## config.mk

```make
export PLATFORM = asap7
export DESIGN_NAME = serial_rx
export DESIGN_NICKNAME = d
export VERILOG_FILES = /design/src/rtl/serial_rx.sv
export SDC_FILE = /design/constraint.sdc
export NUM_CORES = 1
export LEC_CHECK = 0
export BUFFER_PORTS_ARGS = -buffer_cell BUFx2_ASAP7_75t_R
export CAP_MARGIN = 20
export CORE_MARGIN = 0.75
export CORE_UTILIZATION = 50
export CORNER = TC
export DETAILED_ROUTE_END_ITERATION = 16
export GPL_TIMING_DRIVEN = 0
export PLACE_DENSITY_LB_ADDON = 0.3
export REMOVE_ABC_BUFFERS = 1
export SYNTH_ARGS = -nofsm -noshare
export SYNTH_HDL_FRONTEND = slang
export SYNTH_SLANG_ARGS = --single-unit
```

## constraint.sdc

```tcl
# times in ps, capacitances in fF
create_clock -name clk -period 570 [get_ports clk]
set_input_delay 114 -clock clk [delete_from_list [all_inputs] [get_ports clk]]
set_output_delay 114 -clock clk [all_outputs]
set_load 0.5 [all_outputs]
```

## src/rtl/serial_rx.sv

```systemverilog
// serial_rx: oversampling async-serial receiver with parity/framing/overrun flags and valid/ready output
module serial_rx #(
  parameter int DATA_BITS    = 7,
  parameter int PARITY       = 1,
  parameter int CLKS_PER_BIT = 1,
  parameter int STOP_BITS    = 1
) (
  input  logic                 clk,
  input  logic                 rstn,
  input  logic                 serial_in,
  input  logic                 ready_in,
  output logic [DATA_BITS-1:0] data_out,
  output logic                 valid,
  output logic                 parity_err,
  output logic                 frame_err,
  output logic                 overrun,
  output logic                 busy
);
  localparam int HALF = (CLKS_PER_BIT - 1) / 2;
  localparam int CW = CLKS_PER_BIT > 1 ? $clog2(CLKS_PER_BIT) : 1;
  localparam int BW = $clog2(DATA_BITS + 1);
  localparam logic [CW-1:0] C_BIT = CW'(CLKS_PER_BIT - 1);
  localparam logic [CW-1:0] C_HALF = CW'(HALF > 0 ? HALF - 1 : 0);
  localparam logic [BW-1:0] B_LAST = BW'(DATA_BITS - 1);
  localparam logic [BW-1:0] S_LAST = BW'(STOP_BITS - 1);
  typedef enum logic [2:0] {WAIT_IDLE, IDLE, START, DATA, PAR_BIT, STOP} state_t;
  state_t state;
  logic [1:0] sync;
  logic [1:0] sync_ok;
  logic [CW-1:0] cnt;
  logic [BW-1:0] bcnt;
  logic [DATA_BITS-1:0] sh;
  logic par;
  logic fe_acc;
  logic s;
  logic tick;
  assign s = sync[1];
  assign tick = cnt == '0;
  // Two-flop line synchroniser; sync_ok marks when s reflects the real line rather than reset values
  always_ff @(posedge clk or negedge rstn) begin
    if (!rstn) begin
      sync <= 2'b11;
      sync_ok <= 2'b00;
    end else begin
      sync <= {sync[0], serial_in};
      sync_ok <= {sync_ok[0], 1'b1};
    end
  end
  // Frame FSM: counts down to each mid-bit sample point, assembles the word and drives the handshake
  always_ff @(posedge clk or negedge rstn) begin
    if (!rstn) begin
      state <= WAIT_IDLE;
      cnt <= '0;
      bcnt <= '0;
      sh <= '0;
      par <= 1'b0;
      fe_acc <= 1'b0;
      data_out <= '0;
      valid <= 1'b0;
      parity_err <= 1'b0;
      frame_err <= 1'b0;
      overrun <= 1'b0;
      busy <= 1'b0;
    end else begin
      overrun <= 1'b0;
      if (valid && ready_in) valid <= 1'b0;
      case (state)
        WAIT_IDLE: if (s && sync_ok[1]) state <= IDLE;
        IDLE: if (!s) begin
          par <= 1'b0;
          fe_acc <= 1'b0;
          bcnt <= '0;
          busy <= 1'b1;
          state <= HALF == 0 ? DATA : START;
          cnt <= HALF == 0 ? C_BIT : C_HALF;
        end
        START: if (!tick) cnt <= cnt - 1'b1;
        else if (s) begin
          state <= IDLE;
          busy <= 1'b0;
        end else begin
          state <= DATA;
          cnt <= C_BIT;
        end
        DATA: if (!tick) cnt <= cnt - 1'b1;
        else begin
          cnt <= C_BIT;
          sh <= DATA_BITS'({s, sh} >> 1);
          par <= par ^ s;
          bcnt <= bcnt == B_LAST ? '0 : bcnt + 1'b1;
          if (bcnt == B_LAST) state <= PARITY != 0 ? PAR_BIT : STOP;
        end
        PAR_BIT: if (!tick) cnt <= cnt - 1'b1;
        else begin
          cnt <= C_BIT;
          par <= par ^ s;
          state <= STOP;
        end
        STOP: if (!tick) cnt <= cnt - 1'b1;
        else begin
          cnt <= C_BIT;
          bcnt <= bcnt + 1'b1;
          fe_acc <= fe_acc | ~s;
          if (bcnt == S_LAST) begin
            state <= s ? IDLE : WAIT_IDLE;
            busy <= 1'b0;
            data_out <= sh;
            parity_err <= PARITY == 0 ? 1'b0 : PARITY == 1 ? par : ~par;
            frame_err <= fe_acc | ~s;
            valid <= 1'b1;
            overrun <= valid && !ready_in;
          end
        end
        default: state <= WAIT_IDLE;
      endcase
    end
  end
endmodule
```

# After elaboration in Yosys (flattened, before gate mapping)
# Index checks and enable logic that the tools add are counted.
[word_totals]
register_bits = 32
in_bits = 4
out_inout_bits = 12
wordCells = 94
[classes]
n_addsub = 2
eq_ne = 16
mux = 38
n_bitwise = 4
n_reduce_logical = 20
[ops]
columns = ["cell", "count"]
rows = [
  ["$mux 3", 12],
  ["$ne 2x2->1 const B", 10],
  ["$mux 1", 19],
  ["$pmux 3 s6", 1],
  ["$eq 3x3->1 const B", 3],
  ["$pmux 3 s3", 1],
  ["$reduce_and 3->1", 3],
  ["$reduce_bool 3->1", 3],
  ["$reduce_and 8->1", 1],
  ["$eq 3x2->1 const B", 2],
  ["$logic_not 3->1", 2],
  ["$pmux 1 s3", 2],
  ["$reduce_and 6->1", 1],
  ["$pmux 1 s2", 2],
  ["$reduce_and 4->1", 1],
  ["$reduce_bool 2->1", 2],
  ["$add 3x1->3 const B", 1],
  ["$eq 3x1->1 const B", 1],
  ["$logic_and 1x1->1", 3],
  ["$reduce_or 3->1", 1],
  ["$mux 2", 1],
  ["$not 1->1", 2],
  ["$reduce_and 2->1", 1],
  ["$reduce_or 2->1", 1],
  ["4 further kinds", 4],
]

# Depth between registers and ports, before layout
# Gate-level depths: netlist of run 1.
[depth]
ltp_word = 5
ltp_mapped = 7
mapped_depth_nobuf = 4

# Least setup slack after synthesis of run 1
# No wires, ideal clock.
[synth_timing]
kind = "register to register"
start = "reg state[1]"
end = "reg state[0]"
setup_ps = 19.0
arrival_ps = 202.3
setup_slack_ps = 348.8
path_stages_with_launch = 6
path_buffers = 2
path_cell_list = "DFFASRHQNx1 -> BUFx2 -> OR3x1 -> BUFx3 -> OAI21x1 -> OA31x2"
[synth_between]
elab_chain_cells = 3
word_cells_on_any_way = 16
[synth_lines]
columns = ["item", "line", "text"]
rows = [
  ["start: declaration", "27", "state_t state;"],
  ["start signal: assignment", "74", "state <= HALF == 0 ? DATA : START;"],
  ["start signal: assignment", "91", "if (bcnt == B_LAST) state <= PARITY != 0 ? PAR_BIT : STOP;"],
  ["start signal: assignment", "105", "state <= s ? IDLE : WAIT_IDLE;"],
  ["$eq 3x2->1 (tied with other cells)", "67", "case (state)"],
  ["$ne 2x2->1 (no source line)", "--", ""],
  ["$reduce_and 8->1 (no source line)", "--", ""],
]
# Several ways; a longest one is shown, not always the timed one.
# A chain may end at the register's enable or synchronous reset.

# Final worst setup path of run 1
[layout_timing]
start = "reg state[0]"
end = "reg parity_err"
[layout_between]
elab_chain_cells = 2
[layout_lines]
columns = ["item", "line", "text"]
rows = [
  ["$eq 3x3->1", "67", ""],
  ["$reduce_and 3->1 (no source line)", "--", ""],
  ["end signal: assignment", "108", "parity_err <= PARITY == 0 ? 1'b0 : PARITY == 1 ? par : ~par;"],
  ["end: declaration", "14", "output logic parity_err,"],
]
# No other way between the ends.

==> insert_results.sql, run 1 <==
INSERT INTO impl_metrics (metric_group, metric, value, unit) VALUES
('status', 'status', 'finished, final reports clean', ''),
('sta', 'maxSlewHeadroom', '0.541', ''),
('layout', 'antenna_cells', '0', ''),
('routing', 'post_route_wl', '364', 'um'),
('sta', 'maximum_clock_frequency', '2920', 'MHz'),
('synthesis', 'post_synthesis_sequential_area_ratio', '0.502', ''),
('synthesis', 'ys_ff_latch', '31', ''),
('sta', 'drv_slew', '0', ''),
('clocking', 'tritoncts.num_buffers', '5', ''),
('synthesis', 'synth_simple_gate_area_frac', '0.180', ''),
('layout', 'final_cell_mix', 'TIEHIx1 (32), DFFASRHQNx1 (31), INVx1 (22)', ''),
('routing', 'viasPerCell', '5.82', ''),
('routing', 'drt_first_iter_violations', '31', ''),
('sta', 'worstMarginPinSlew', '147', 'ps'),
('place', 'portBuffers', '15', ''),
('synthesis', 'synth-adder-area-share', '0', ''),
('worst_hold_path', 'min_path_type', 'flop to flop', ''),
('sta', 'final_period_minus_worst_setup_slack', '343', 'ps'),
('synthesis', 'synth_comb_area_leader', 'compound AO/OA/AOI/OAI gates', ''),
('worst_setup_path', 'setup.worst_path.end_class', 'flop', ''),
('floorplanning', 'core.rowCount', '25', ''),
('place', 'worst_setup_slack_before_clock_tree_synthesis', '233', 'ps'),
('layout', 'final_common_cell', 'TIEHIx1', ''),
('layout', 'fin_nets', '201', ''),
('routing', 'routed-wl-m3', '200', 'um'),
('sta', 'final_hold_violations', '0', ''),
('worst_setup_path', 'timing.critical_path.fanout_max', '17', ''),
('sta', 'setup_violations', '0', ''),
('grt', 'first_global_vias', '1432', ''),
('sta', 'fin_worst_skew', '4.31', 'ps'),
('layout', 'layout-drive-gt1-share', '0.263', ''),
('clocking', 'postCtsResizedCells', '0', ''),
('clocking', 'cts.hold.buffers_added', '0', ''),
('worst_setup_path', 'critical_path_class', 'flop to flop', ''),
('sta', 'timing.final.ws_setup', '227', 'ps'),
('power', 'power-per-cell-area', '10400', 'nW/um^2'),
('layout', 'area_growth', '15.0', '%'),
('routing', 'routed-via-count', '1443', ''),
('worst_setup_path', 'worst_ep_arrival_time', '375', 'ps'),
('grt', 'grt_util_all_layers', '0.0739', ''),
('clocking', 'post-cts-setup-buffer-count', '0', ''),
('clocking', 'cts-root-to-sink-buffers', '2', ''),
('clocking', 'cts_root_buf', 'BUFx2', ''),
('routing', 'drt-m2-wl', '120', 'um'),
('clocking', 'cts_sinks', '31', ''),
('synthesis', 'syn-mean-instance-area', '0.152', 'um^2'),
('grt', 'grt_max_degree', '32', ''),
('floorplanning', 'floorplan.io_pins', '16', ''),
('power', 'max_vdd_drop', '1630', 'uV'),
('worst_setup_path', 'timing.critical_path.from_type', 'flop', ''),
('floorplanning', 'start_util', '0.510', ''),
('routing', 'route.detailed.wl_per_inst', '1.47', 'um'),
('floorplanning', 'die_w', '8.34', 'um'),
('floorplanning', 'die_area', '69.6', 'um^2'),
('worst_setup_path', 'timing.critical_path.required', '602', 'ps'),
('floorplanning', 'dieHeight', '8.34', 'um'),
('grt', 'grt_first_pass_wirelength', '624', 'um'),
('synthesis', 'syn-instance-count', '154', ''),
('layout', 'finalNonFillerCells', '248', ''),
('clocking', 'htreeDepth', '2', ''),
('synthesis', 'ys.flop_type', 'DFFASRHQNx1', ''),
('synthesis', 'postSynth.asyncResetShare', '1.00', ''),
('clocking', 'cts_tree', 'built', ''),
('worst_setup_path', 'critical-path-max-stage-delay', '108', 'ps'),
('routing', 'ant_nets', '0', ''),
('floorplanning', 'core', '45.9', 'um^2'),
('worst_setup_path', 'worst_path_max_delay_cell', 'DFFASRHQNx1', ''),
('layout', 'utilization', '0.586', ''),
('job', 'max_cap_viol_count', '0', ''),
('sta', 'unrepaired_setup_endpoints_after_global_routing', 'false', ''),
('routing', 'm4_wirelength', '27', 'um');
==> registers in the layout, indices dropped and copies added (netlist names), 2 cells and up <==
name and count:
state 3, sh 7, sync 2, bcnt 3, sync_ok 2, data_out 7
==> final cells by class <==
class | instances | area, um^2
tap | 50 | 1.46
tie | 32 | 1.40
fill | 256 | 19.0
multi-input combinational | 89 | 9.36
clock buffer | 8 | 0.787
timing repair buffer | 15 | 1.09
sequential | 31 | 11.8
inverter | 23 | 1.05
==> through the flow <==
stage	hold slack, ps	cell area (um^2)	total power [mW]
floorplan	46.6	23.6	0.213
global placement	48.4	26.1	0.234
detailed placement	48.7	26.1	0.239
CTS	47.4	26.9	0.281
global route	49.1	26.9	0.291
finish	47.4	26.9	0.280
==> critical path, delay by kind of cell (launching register included) <==
family / cells / cell delay, ps
AOI/OAI and AO/OA: 1 / 44
buffers and inverters: 1 / 67
DFF: 1 / 108
and+or+nand+nor: 1 / 100
==> synthesized netlist by cell type (3+ instances only) <==
cell / number / area (um^2)
BUFx2: 4 / 0.292
AOI21x1: 10 / 1.17
NOR2x1: 6 / 0.525
DFFASRHQNx1: 31 / 11.8
OR3x1: 6 / 0.525
AO221x1: 3 / 0.437
AND2x2: 12 / 1.05
INVx1: 22 / 0.962
AND3x1: 5 / 0.437
OA21x2: 10 / 1.02
AO21x1: 8 / 0.700
NAND2x1: 12 / 1.05
BUFx6f: 3 / 0.437
==> cell families after synthesis <==
group                  count (synthesis)
AND/OR/NAND/NOR                       47
AO/OA/AOI/OAI                         42
buffers and inverters                 33
flip-flops                            31
other                                  1
==> power breakdown <==
part / switching [mW] / leakage (nW) / internal, mW
sequential: 0.0282 / 5.23 / 0.0930
clock: 0.0205 / 0.887 / 0.0223
combinational: 0.0554 / 10.7 / 0.0607
total: 0.104 / 16.9 / 0.176
==> routing by layer <==
| layer | vias up | part of all wire | track usage |
|---|---|---|---|
| M7 | - | 0 | 0 |
| M5 | 0 | 0.041 | 0.0376 |
| M6 | 0 | 0 | 0 |
| M3 | 64 | 0.55 | 0.162 |
| M1 | 560 | - | - |
| M2 | 802 | 0.33 | 0.141 |
| M4 | 17 | 0.074 | 0.0194 |
==> path summary, 6_finish.rpt <==
| check | slack, ps | cells past startpoint | endpoint | from |
|---|---|---|---|---|
| worst min-delay path | 47 | 1 | sync_ok[1]$_DFF_PN0_ | sync_ok[0]$_DFF_PN0_ |
| max in group asynchronous | 417 | 1 | sync[0]$_DFF_PN1_ | rstn |
| worst max register to register | 227 | 3 | parity_err$_DFFE_PN0P_ | state[0]$_DFFE_PN0P_ |
| min in group asynchronous | 82 | 1 | data_out[4]$_DFFE_PN0P_ | rstn |
| worst max-delay path | 227 | 3 | parity_err$_DFFE_PN0P_ | state[0]$_DFFE_PN0P_ |
| worst min register to register | 47 | 1 | sync_ok[1]$_DFF_PN0_ | sync_ok[0]$_DFF_PN0_ |
(Power assumes the default switching activity.)
==> run 2, diff against run 1 <==
==> constraint.sdc (replaced) <==
# times in ps, capacitances in fF
create_clock -name clk -period 280 [get_ports clk]
set_input_delay 56 -clock clk [delete_from_list [all_inputs] [get_ports clk]]
set_output_delay 56 -clock clk [all_outputs]
set_load 0.5 [all_outputs]
==> run 2 against run 1 <==
  * Maximum frequency is 36% higher
  * Global-route usage increased by 0.16 points
  * Clock power grew 100%
  * Largest cell class unchanged
  * Critical path type unchanged
  * Clock skew up 0.39 ps
==> insert_results.sql, run 2 (synthesis results as in run 1) <==
INSERT INTO impl_metrics (metric_group, metric, value, unit) VALUES
('routing', 'viasPerCell', '5.86', ''),
('worst_setup_path', 'ff2ff_path_depth', '3', ''),
('routing', 'routed-via-count', '1489', ''),
('power', 'comb_power_share', '0.453', ''),
('layout', 'area_growth', '17.5', '%'),
('sta', 'worstMarginPinSlew', '138', 'ps'),
('routing', 'route.detailed.wl_per_inst', '1.47', 'um'),
('routing', 'drt_first_pass_iters', '4', ''),
('layout', 'layout-drive-gt1-share', '0.294', ''),
('status', 'status', 'finished, final reports clean', ''),
('floorplanning', 'die_area', '69.6', 'um^2'),
('routing', 'm4_wirelength', '29', 'um'),
('place', 'dpl-instance-area', '26.1', 'um^2'),
('routing', 'ant_nets', '0', ''),
('clocking', 'cts-root-to-sink-buffers', '2', ''),
('clocking', 'tritoncts.num_buffers', '5', ''),
('worst_setup_path', 'worst_ep_arrival_time', '286', 'ps'),
('floorplanning', 'start_util', '0.510', ''),
('floorplanning', 'dieHeight', '8.34', 'um'),
('grt', 'grt_util_all_layers', '0.0756', ''),
('layout', 'final_cell_mix', 'TIEHIx1 (32), DFFASRHQNx1 (31), BUFx2 (22)', ''),
('power', 'max_vdd_drop', '3280', 'uV'),
('worst_setup_path', 'critical_path_class', 'flop to flop', ''),
('clocking', 'cts_sinks', '31', ''),
('place', 'place.gp.congestion', '0.540', ''),
('routing', 'drt-m2-wl', '122', 'um'),
('routing', 'detail_route.drc_violations', '0', ''),
('worst_hold_path', 'hp-start', 'ready_in', ''),
('layout', 'fin_nets', '207', ''),
('sta', 'setup_violations', '0', ''),
('floorplanning', 'floorplan.io_pins', '16', ''),
('clocking', 'path_clk_slew', '29', 'ps'),
('sta', 'fin_worst_skew', '4.70', 'ps'),
('layout', 'utilization', '0.599', ''),
('grt', 'global_route_total_overflow', '0', ''),
('power', 'clkPwrFrac', '0.149', ''),
('sta', 'maxSlewHeadroom', '0.568', ''),
('worst_setup_path', 'setup.worst_path.end_class', 'flop', ''),
('routing', 'routed-wl-m3', '206', 'um'),
('power', 'p_leak', '17.8', 'nW'),
('place', 'hpwlAfterDp', '275', 'um'),
('layout', 'antenna_cells', '0', ''),
('clocking', 'cts_root_buf', 'BUFx2', ''),
('clocking', 'cts_tree', 'built', ''),
('layout', 'final_area', '27.5', 'um^2'),
('power', 'share_seq_of_total_power', '0.398', ''),
('clocking', 'htreeDepth', '2', ''),
('power', 'p_sw_frac', '0.369', ''),
('grt', 'grt_max_degree', '32', ''),
('worst_setup_path', 'timing.critical_path.fanout_max', '17', ''),
('floorplanning', 'die_w', '8.34', 'um'),
('routing', 'drt_first_iter_violations', '38', ''),
('worst_hold_path', 'min_path_type', 'input pin to flop', ''),
('clocking', 'clk_latency', '51', 'ps'),
('worst_setup_path', 'timing.critical_path.from_type', 'flop', ''),
('layout', 'top_regs', 'data_out: 7 flops, sh: 7 flops', ''),
('floorplanning', 'core', '45.9', 'um^2'),
('sta', 'unrepaired_setup_endpoints_after_global_routing', 'false', ''),
('sta', 'maximum_clock_frequency', '3970', 'MHz'),
('routing', 'post_route_wl', '373', 'um'),
('job', 'max_cap_viol_count', '0', ''),
('power', 'power-per-cell-area', '21300', 'nW/um^2'),
('layout', 'final_common_cell', 'TIEHIx1', ''),
('power', 'p_int', '0.371', 'mW'),
('power', 'total_power', '0.587', 'mW'),
('worst_setup_path', 'crit_start', 'bcnt[1]$_DFFE_PN0P_', ''),
('power', 'switching_pwr', '0.216', 'mW'),
('sta', 'drv_slew', '0', ''),
('grt', 'first_global_vias', '1447', ''),
('grt', 'grt_first_pass_wirelength', '637', 'um'),
('sta', 'final_period_minus_worst_setup_slack', '252', 'ps'),
('floorplanning', 'core.rowCount', '25', ''),
('sta', 'final_min_period_over_clock_period', '0.900', ''),
('place', 'portBuffers', '15', ''),
('worst_setup_path', 'timing.critical_path.required', '314', 'ps'),
('sta', 'final_hold_violations', '0', ''),
('worst_hold_path', 'hold_depth', '2', ''),
('worst_setup_path', 'critical_path.reg2reg.startpoint', 'bcnt[1]$_DFFE_PN0P_', '');
==> run 2: cell types whose count changed in the layout (fill, tap and decap cells not counted), sizes merged <==
| cell | before | now |
|---|---|---|
| BUF | 23 | 29 |
==> run 2: power by group through the flow <==
stage,clock network (mW),registers (mW),logic [mW]
after floorplan,0,0.243,0.190
after global placement,0,0.249,0.228
after CTS,0.0882,0.240,0.248
after detailed placement,0,0.250,0.237
final,0.0875,0.234,0.266
after global routing,0.0929,0.238,0.279
==> run 2: cell type report <==
class	instances	area, um^2
fill	247	18.4
tap	50	1.46
timing repair buffer	21	1.66
sequential	31	11.8
tie	32	1.40
multi-input combinational	89	9.37
inverter	23	1.06
clock buffer	8	0.787
==> run 2: worst paths after layout <==
check / endpoint / slack, ps
max in group asynchronous: sync[0]$_DFF_PN1_ / 188
min in group asynchronous: data_out[3]$_DFFE_PN0P_ / 23
max: data_out[5]$_DFFE_PN0P_ / 28
max reg2reg: data_out[5]$_DFFE_PN0P_ / 28
min: valid$_DFF_PN0_ / 11
min reg2reg: sync_ok[1]$_DFF_PN0_ / 47
==> run 2: routing by layer <==
layer | share of wire | track usage | up-vias
M1 | - | - | 572
M2 | 0.33 | 0.145 | 816
M3 | 0.55 | 0.165 | 81
M4 | 0.078 | 0.0194 | 20
M5 | 0.038 | 0.0376 | 0
M6 | 0 | 0 | 0
M7 | 0 | 0 | -
==> run 2: critical path: stages (launching register included) <==
cell and delay (ps):
DFFASRHQNx1 86, AND3x1 38, AND4x2 70, OA21x2 36
==> run 2: repair_timing <==
action | 4_1_cts | 5_1_grt
resized for setup | 2 | 0
setup buffers | 2 | 3
endpoints found under the setup margin | 10 | 2
hold endpoints to repair | 0 | 1
hold buffers | 0 | 1
pin swaps | 0 | 0
==> run 2: metrics by stage <==
stage / cells / setup WS [ps] / setup TNS, ps / hold WS, ps
final: 254 / 28.1 / 0 / 11.1
after global routing: 254 / 22.8 / 0 / 8.88
after CTS: 250 / 5.20 / 0 / 2.72
after detailed placement: 240 / -57.2 / -502 / 48.7
after global placement: 240 / -50.6 / -447 / 48.4
after floorplan: 175 / -21.3 / -188 / 29.3
==> run 3, diff against run 2 <==
--- a/config.mk
+++ b/config.mk
@@ -7,8 +7,10 @@
 export LEC_CHECK = 0
 export BUFFER_PORTS_ARGS = -buffer_cell BUFx2_ASAP7_75t_R
 export CAP_MARGIN = 20
+export CELL_PAD_IN_SITES_DETAIL_PLACEMENT = 0
+export CELL_PAD_IN_SITES_GLOBAL_PLACEMENT = 1
 export CORE_MARGIN = 0.75
-export CORE_UTILIZATION = 50
+export CORE_UTILIZATION = 43
 export CORNER = TC
 export DETAILED_ROUTE_END_ITERATION = 16
 export GPL_TIMING_DRIVEN = 0
==> run 3 against run 2 <==
  * Count of clock-buffer cells in the layout is the same
  * Non-clock buffer count grew 1
  * Via count grew 1.7%
  * Clock power shrank 4.3%
  * Final cell count grew 2.0%
  * Critical endpoint is now data_out[1]$_DFFE_PN0P_
  * Largest cell class unchanged
==> insert_results.sql, run 3 (synthesis results as in run 1) <==
INSERT INTO impl_metrics (metric_group, metric, value, unit) VALUES
('power', 'max_vdd_drop', '3830', 'uV'),
('layout', 'filler_cell_count', '290', ''),
('layout', 'fin_nets', '208', ''),
('routing', 'drt_first_iter_violations', '55', ''),
('power', 'power-per-cell-area', '21000', 'nW/um^2'),
('clocking', 'cts_sinks', '31', ''),
('layout', 'area_growth', '17.8', '%'),
('power', 'p_leak', '17.7', 'nW'),
('place', 'dp.cells', '244', ''),
('sta', 'setup_violations', '0', ''),
('floorplanning', 'core', '53.5', 'um^2'),
('place', 'hpwlAfterDp', '257', 'um'),
('layout', 'total_area_of_multi_input_combinational_cells', '9.37', 'um^2'),
('layout', 'top_regs', 'data_out: 7 flops, sh: 7 flops', ''),
('status', 'status', 'finished, final reports clean', ''),
('routing', 'ant_nets', '0', ''),
('clocking', 'path_clk_slew', '30', 'ps'),
('power', 'share_seq_of_total_power', '0.399', ''),
('layout', 'sequential_cell_area', '11.8', 'um^2'),
('layout', 'utilization', '0.515', ''),
('grt', 'grt_util_all_layers', '0.0643', ''),
('worst_setup_path', 'worst_ep_arrival_time', '286', 'ps'),
('sta', 'timing.final.ws_setup', '26.9', 'ps'),
('layout', 'finalNonFillerCells', '259', ''),
('grt', 'grt_max_degree', '32', ''),
('worst_setup_path', 'timing.critical_path.from_type', 'flop', ''),
('grt', 'global_route_total_overflow', '0', ''),
('floorplanning', 'core.rowCount', '27', ''),
('worst_setup_path', 'critical_path_class', 'flop to flop', ''),
('floorplanning', 'floorplan.io_pins', '16', ''),
('place', 'place.gp.congestion', '0.506', ''),
('power', 'clkPwrFrac', '0.144', ''),
('sta', 'maxSlewHeadroom', '0.557', ''),
('worst_setup_path', 'crit_start', 'bcnt[1]$_DFFE_PN0P_', ''),
('sta', 'fin_worst_skew', '4.36', 'ps'),
('layout', 'antenna_cells', '0', ''),
('routing', 'post_route_wl', '375', 'um'),
('sta', 'unrepaired_setup_endpoints_after_global_routing', 'false', ''),
('place', 'worst_setup_slack_before_clock_tree_synthesis', '-57.0', 'ps'),
('power', 'switching_pwr', '0.216', 'mW'),
('clocking', 'clk_latency', '50', 'ps'),
('sta', 'final_period_minus_worst_setup_slack', '253', 'ps'),
('routing', 'routed-via-count', '1514', ''),
('sta', 'final_hold_violations', '0', ''),
('worst_hold_path', 'hp-start', 'ready_in', ''),
('sta', 'worstMarginPinSlew', '142', 'ps'),
('clocking', 'htreeDepth', '2', ''),
('worst_setup_path', 'timing.critical_path.fanout_max', '17', ''),
('power', 'p_int', '0.364', 'mW'),
('grt', 'first_global_vias', '1430', ''),
('floorplanning', 'die_w', '8.88', 'um'),
('worst_setup_path', 'critical_path.reg2reg.startpoint', 'bcnt[1]$_DFFE_PN0P_', ''),
('routing', 'route.detailed.wl_per_inst', '1.45', 'um'),
('worst_setup_path', 'setup.worst_path.end_class', 'flop', ''),
('routing', 'viasPerCell', '5.85', ''),
('layout', 'layout-drive-gt1-share', '0.293', ''),
('clocking', 'cts_root_buf', 'BUFx2', ''),
('floorplanning', 'die_area', '78.8', 'um^2'),
('job', 'max_cap_viol_count', '0', ''),
('grt', 'grt_first_pass_wirelength', '631', 'um'),
('routing', 'drt_first_pass_iters', '4', ''),
('clocking', 'cts_tree', 'built', ''),
('sta', 'drv_slew', '0', ''),
('worst_setup_path', 'timing.critical_path.required', '313', 'ps'),
('clocking', 'cts-root-to-sink-buffers', '2', ''),
('sta', 'final_min_period_over_clock_period', '0.904', ''),
('power', 'p_sw_frac', '0.372', ''),
('floorplanning', 'dieHeight', '8.88', 'um'),
('layout', 'final_cell_mix', 'TIEHIx1 (32), DFFASRHQNx1 (31), BUFx2 (23)', ''),
('power', 'comb_power_share', '0.457', ''),
('floorplanning', 'start_util', '0.437', ''),
('sta', 'maximum_clock_frequency', '3950', 'MHz'),
('place', 'portBuffers', '15', ''),
('clocking', 'tritoncts.num_buffers', '5', ''),
('layout', 'final_common_cell', 'TIEHIx1', ''),
('worst_hold_path', 'min_path_type', 'input pin to flop', ''),
('routing', 'detail_route.drc_violations', '0', '');
==> run 3: cell type report <==
class | instances | area share
Sequential cell | 31 | 0.426
Multi-Input combinational cell | 89 | 0.340
Timing Repair Buffer | 22 | 0.0614
Tap cell | 54 | 0.0571
Tie cell | 32 | 0.0508
Inverter | 23 | 0.0381
Clock buffer | 8 | 0.0259
==> run 3: per-layer routing <==
metal | part of all wire | track usage | routed length (um) | vias to the layer above
M1 | - | - | - | 574
M2 | 0.38 | 0.133 | 142 | 872
M3 | 0.53 | 0.133 | 199 | 54
M4 | 0.059 | 0.0259 | 22 | 14
M5 | 0.027 | 0.0222 | 10 | 0
M6 | 0 | 0 | 0 | 0
M7 | 0 | 0 | 0 | -
==> run 3: path summary, 6_finish.rpt <==
kind | endpoint | slack, ps | cells past startpoint
worst max register to register | data_out[1]$_DFFE_PN0P_ | 27 | 3
worst min register to register | sync_ok[1]$_DFF_PN0_ | 46 | 1
max in group asynchronous | sync[1]$_DFF_PN1_ | 185 | 1
worst min-delay path | valid$_DFF_PN0_ | 13 | 2
worst max-delay path | data_out[1]$_DFFE_PN0P_ | 27 | 3
min in group asynchronous | data_out[3]$_DFFE_PN0P_ | 23 | 1
==> run 3: what timing repair did <==
item	in CTS	in global routing
hold buffers	0	1
setup endpoints to repair	9	2
gates cloned	0	0
setup buffers	1	5
gates resized for setup	1	0
endpoints found under the hold margin	0	1
==> run 3: through the flow <==
stage / power (mW) / TNS, ps / hold slack, ps / area, um^2
floorplan: 0.433 / -188 / 29.3 / 23.6
CTS: 0.570 / 0 / 1.01 / 27.0
finish: 0.579 / 0 / 12.8 / 27.6
detailed placement: 0.486 / -500 / 47.9 / 26.2
global placement: 0.478 / -483 / 47.6 / 26.2
global route: 0.604 / 0 / 8.21 / 27.6
==> run 3: worst max-delay path: stages (launching register included) <==
cell         delay (ps)
DFFASRHQNx1          87
AND3x1               38
AND4x2               71
OA21x2               36
==> run 3: power groups by stage <==
stage	Sequential [mW]	Clock, mW	Combinational [mW]
after global routing	0.235	0.0893	0.280
after CTS	0.240	0.0848	0.245
after global placement	0.249	0	0.229
final	0.231	0.0837	0.265
after floorplan	0.243	0	0.190
after detailed placement	0.251	0	0.235
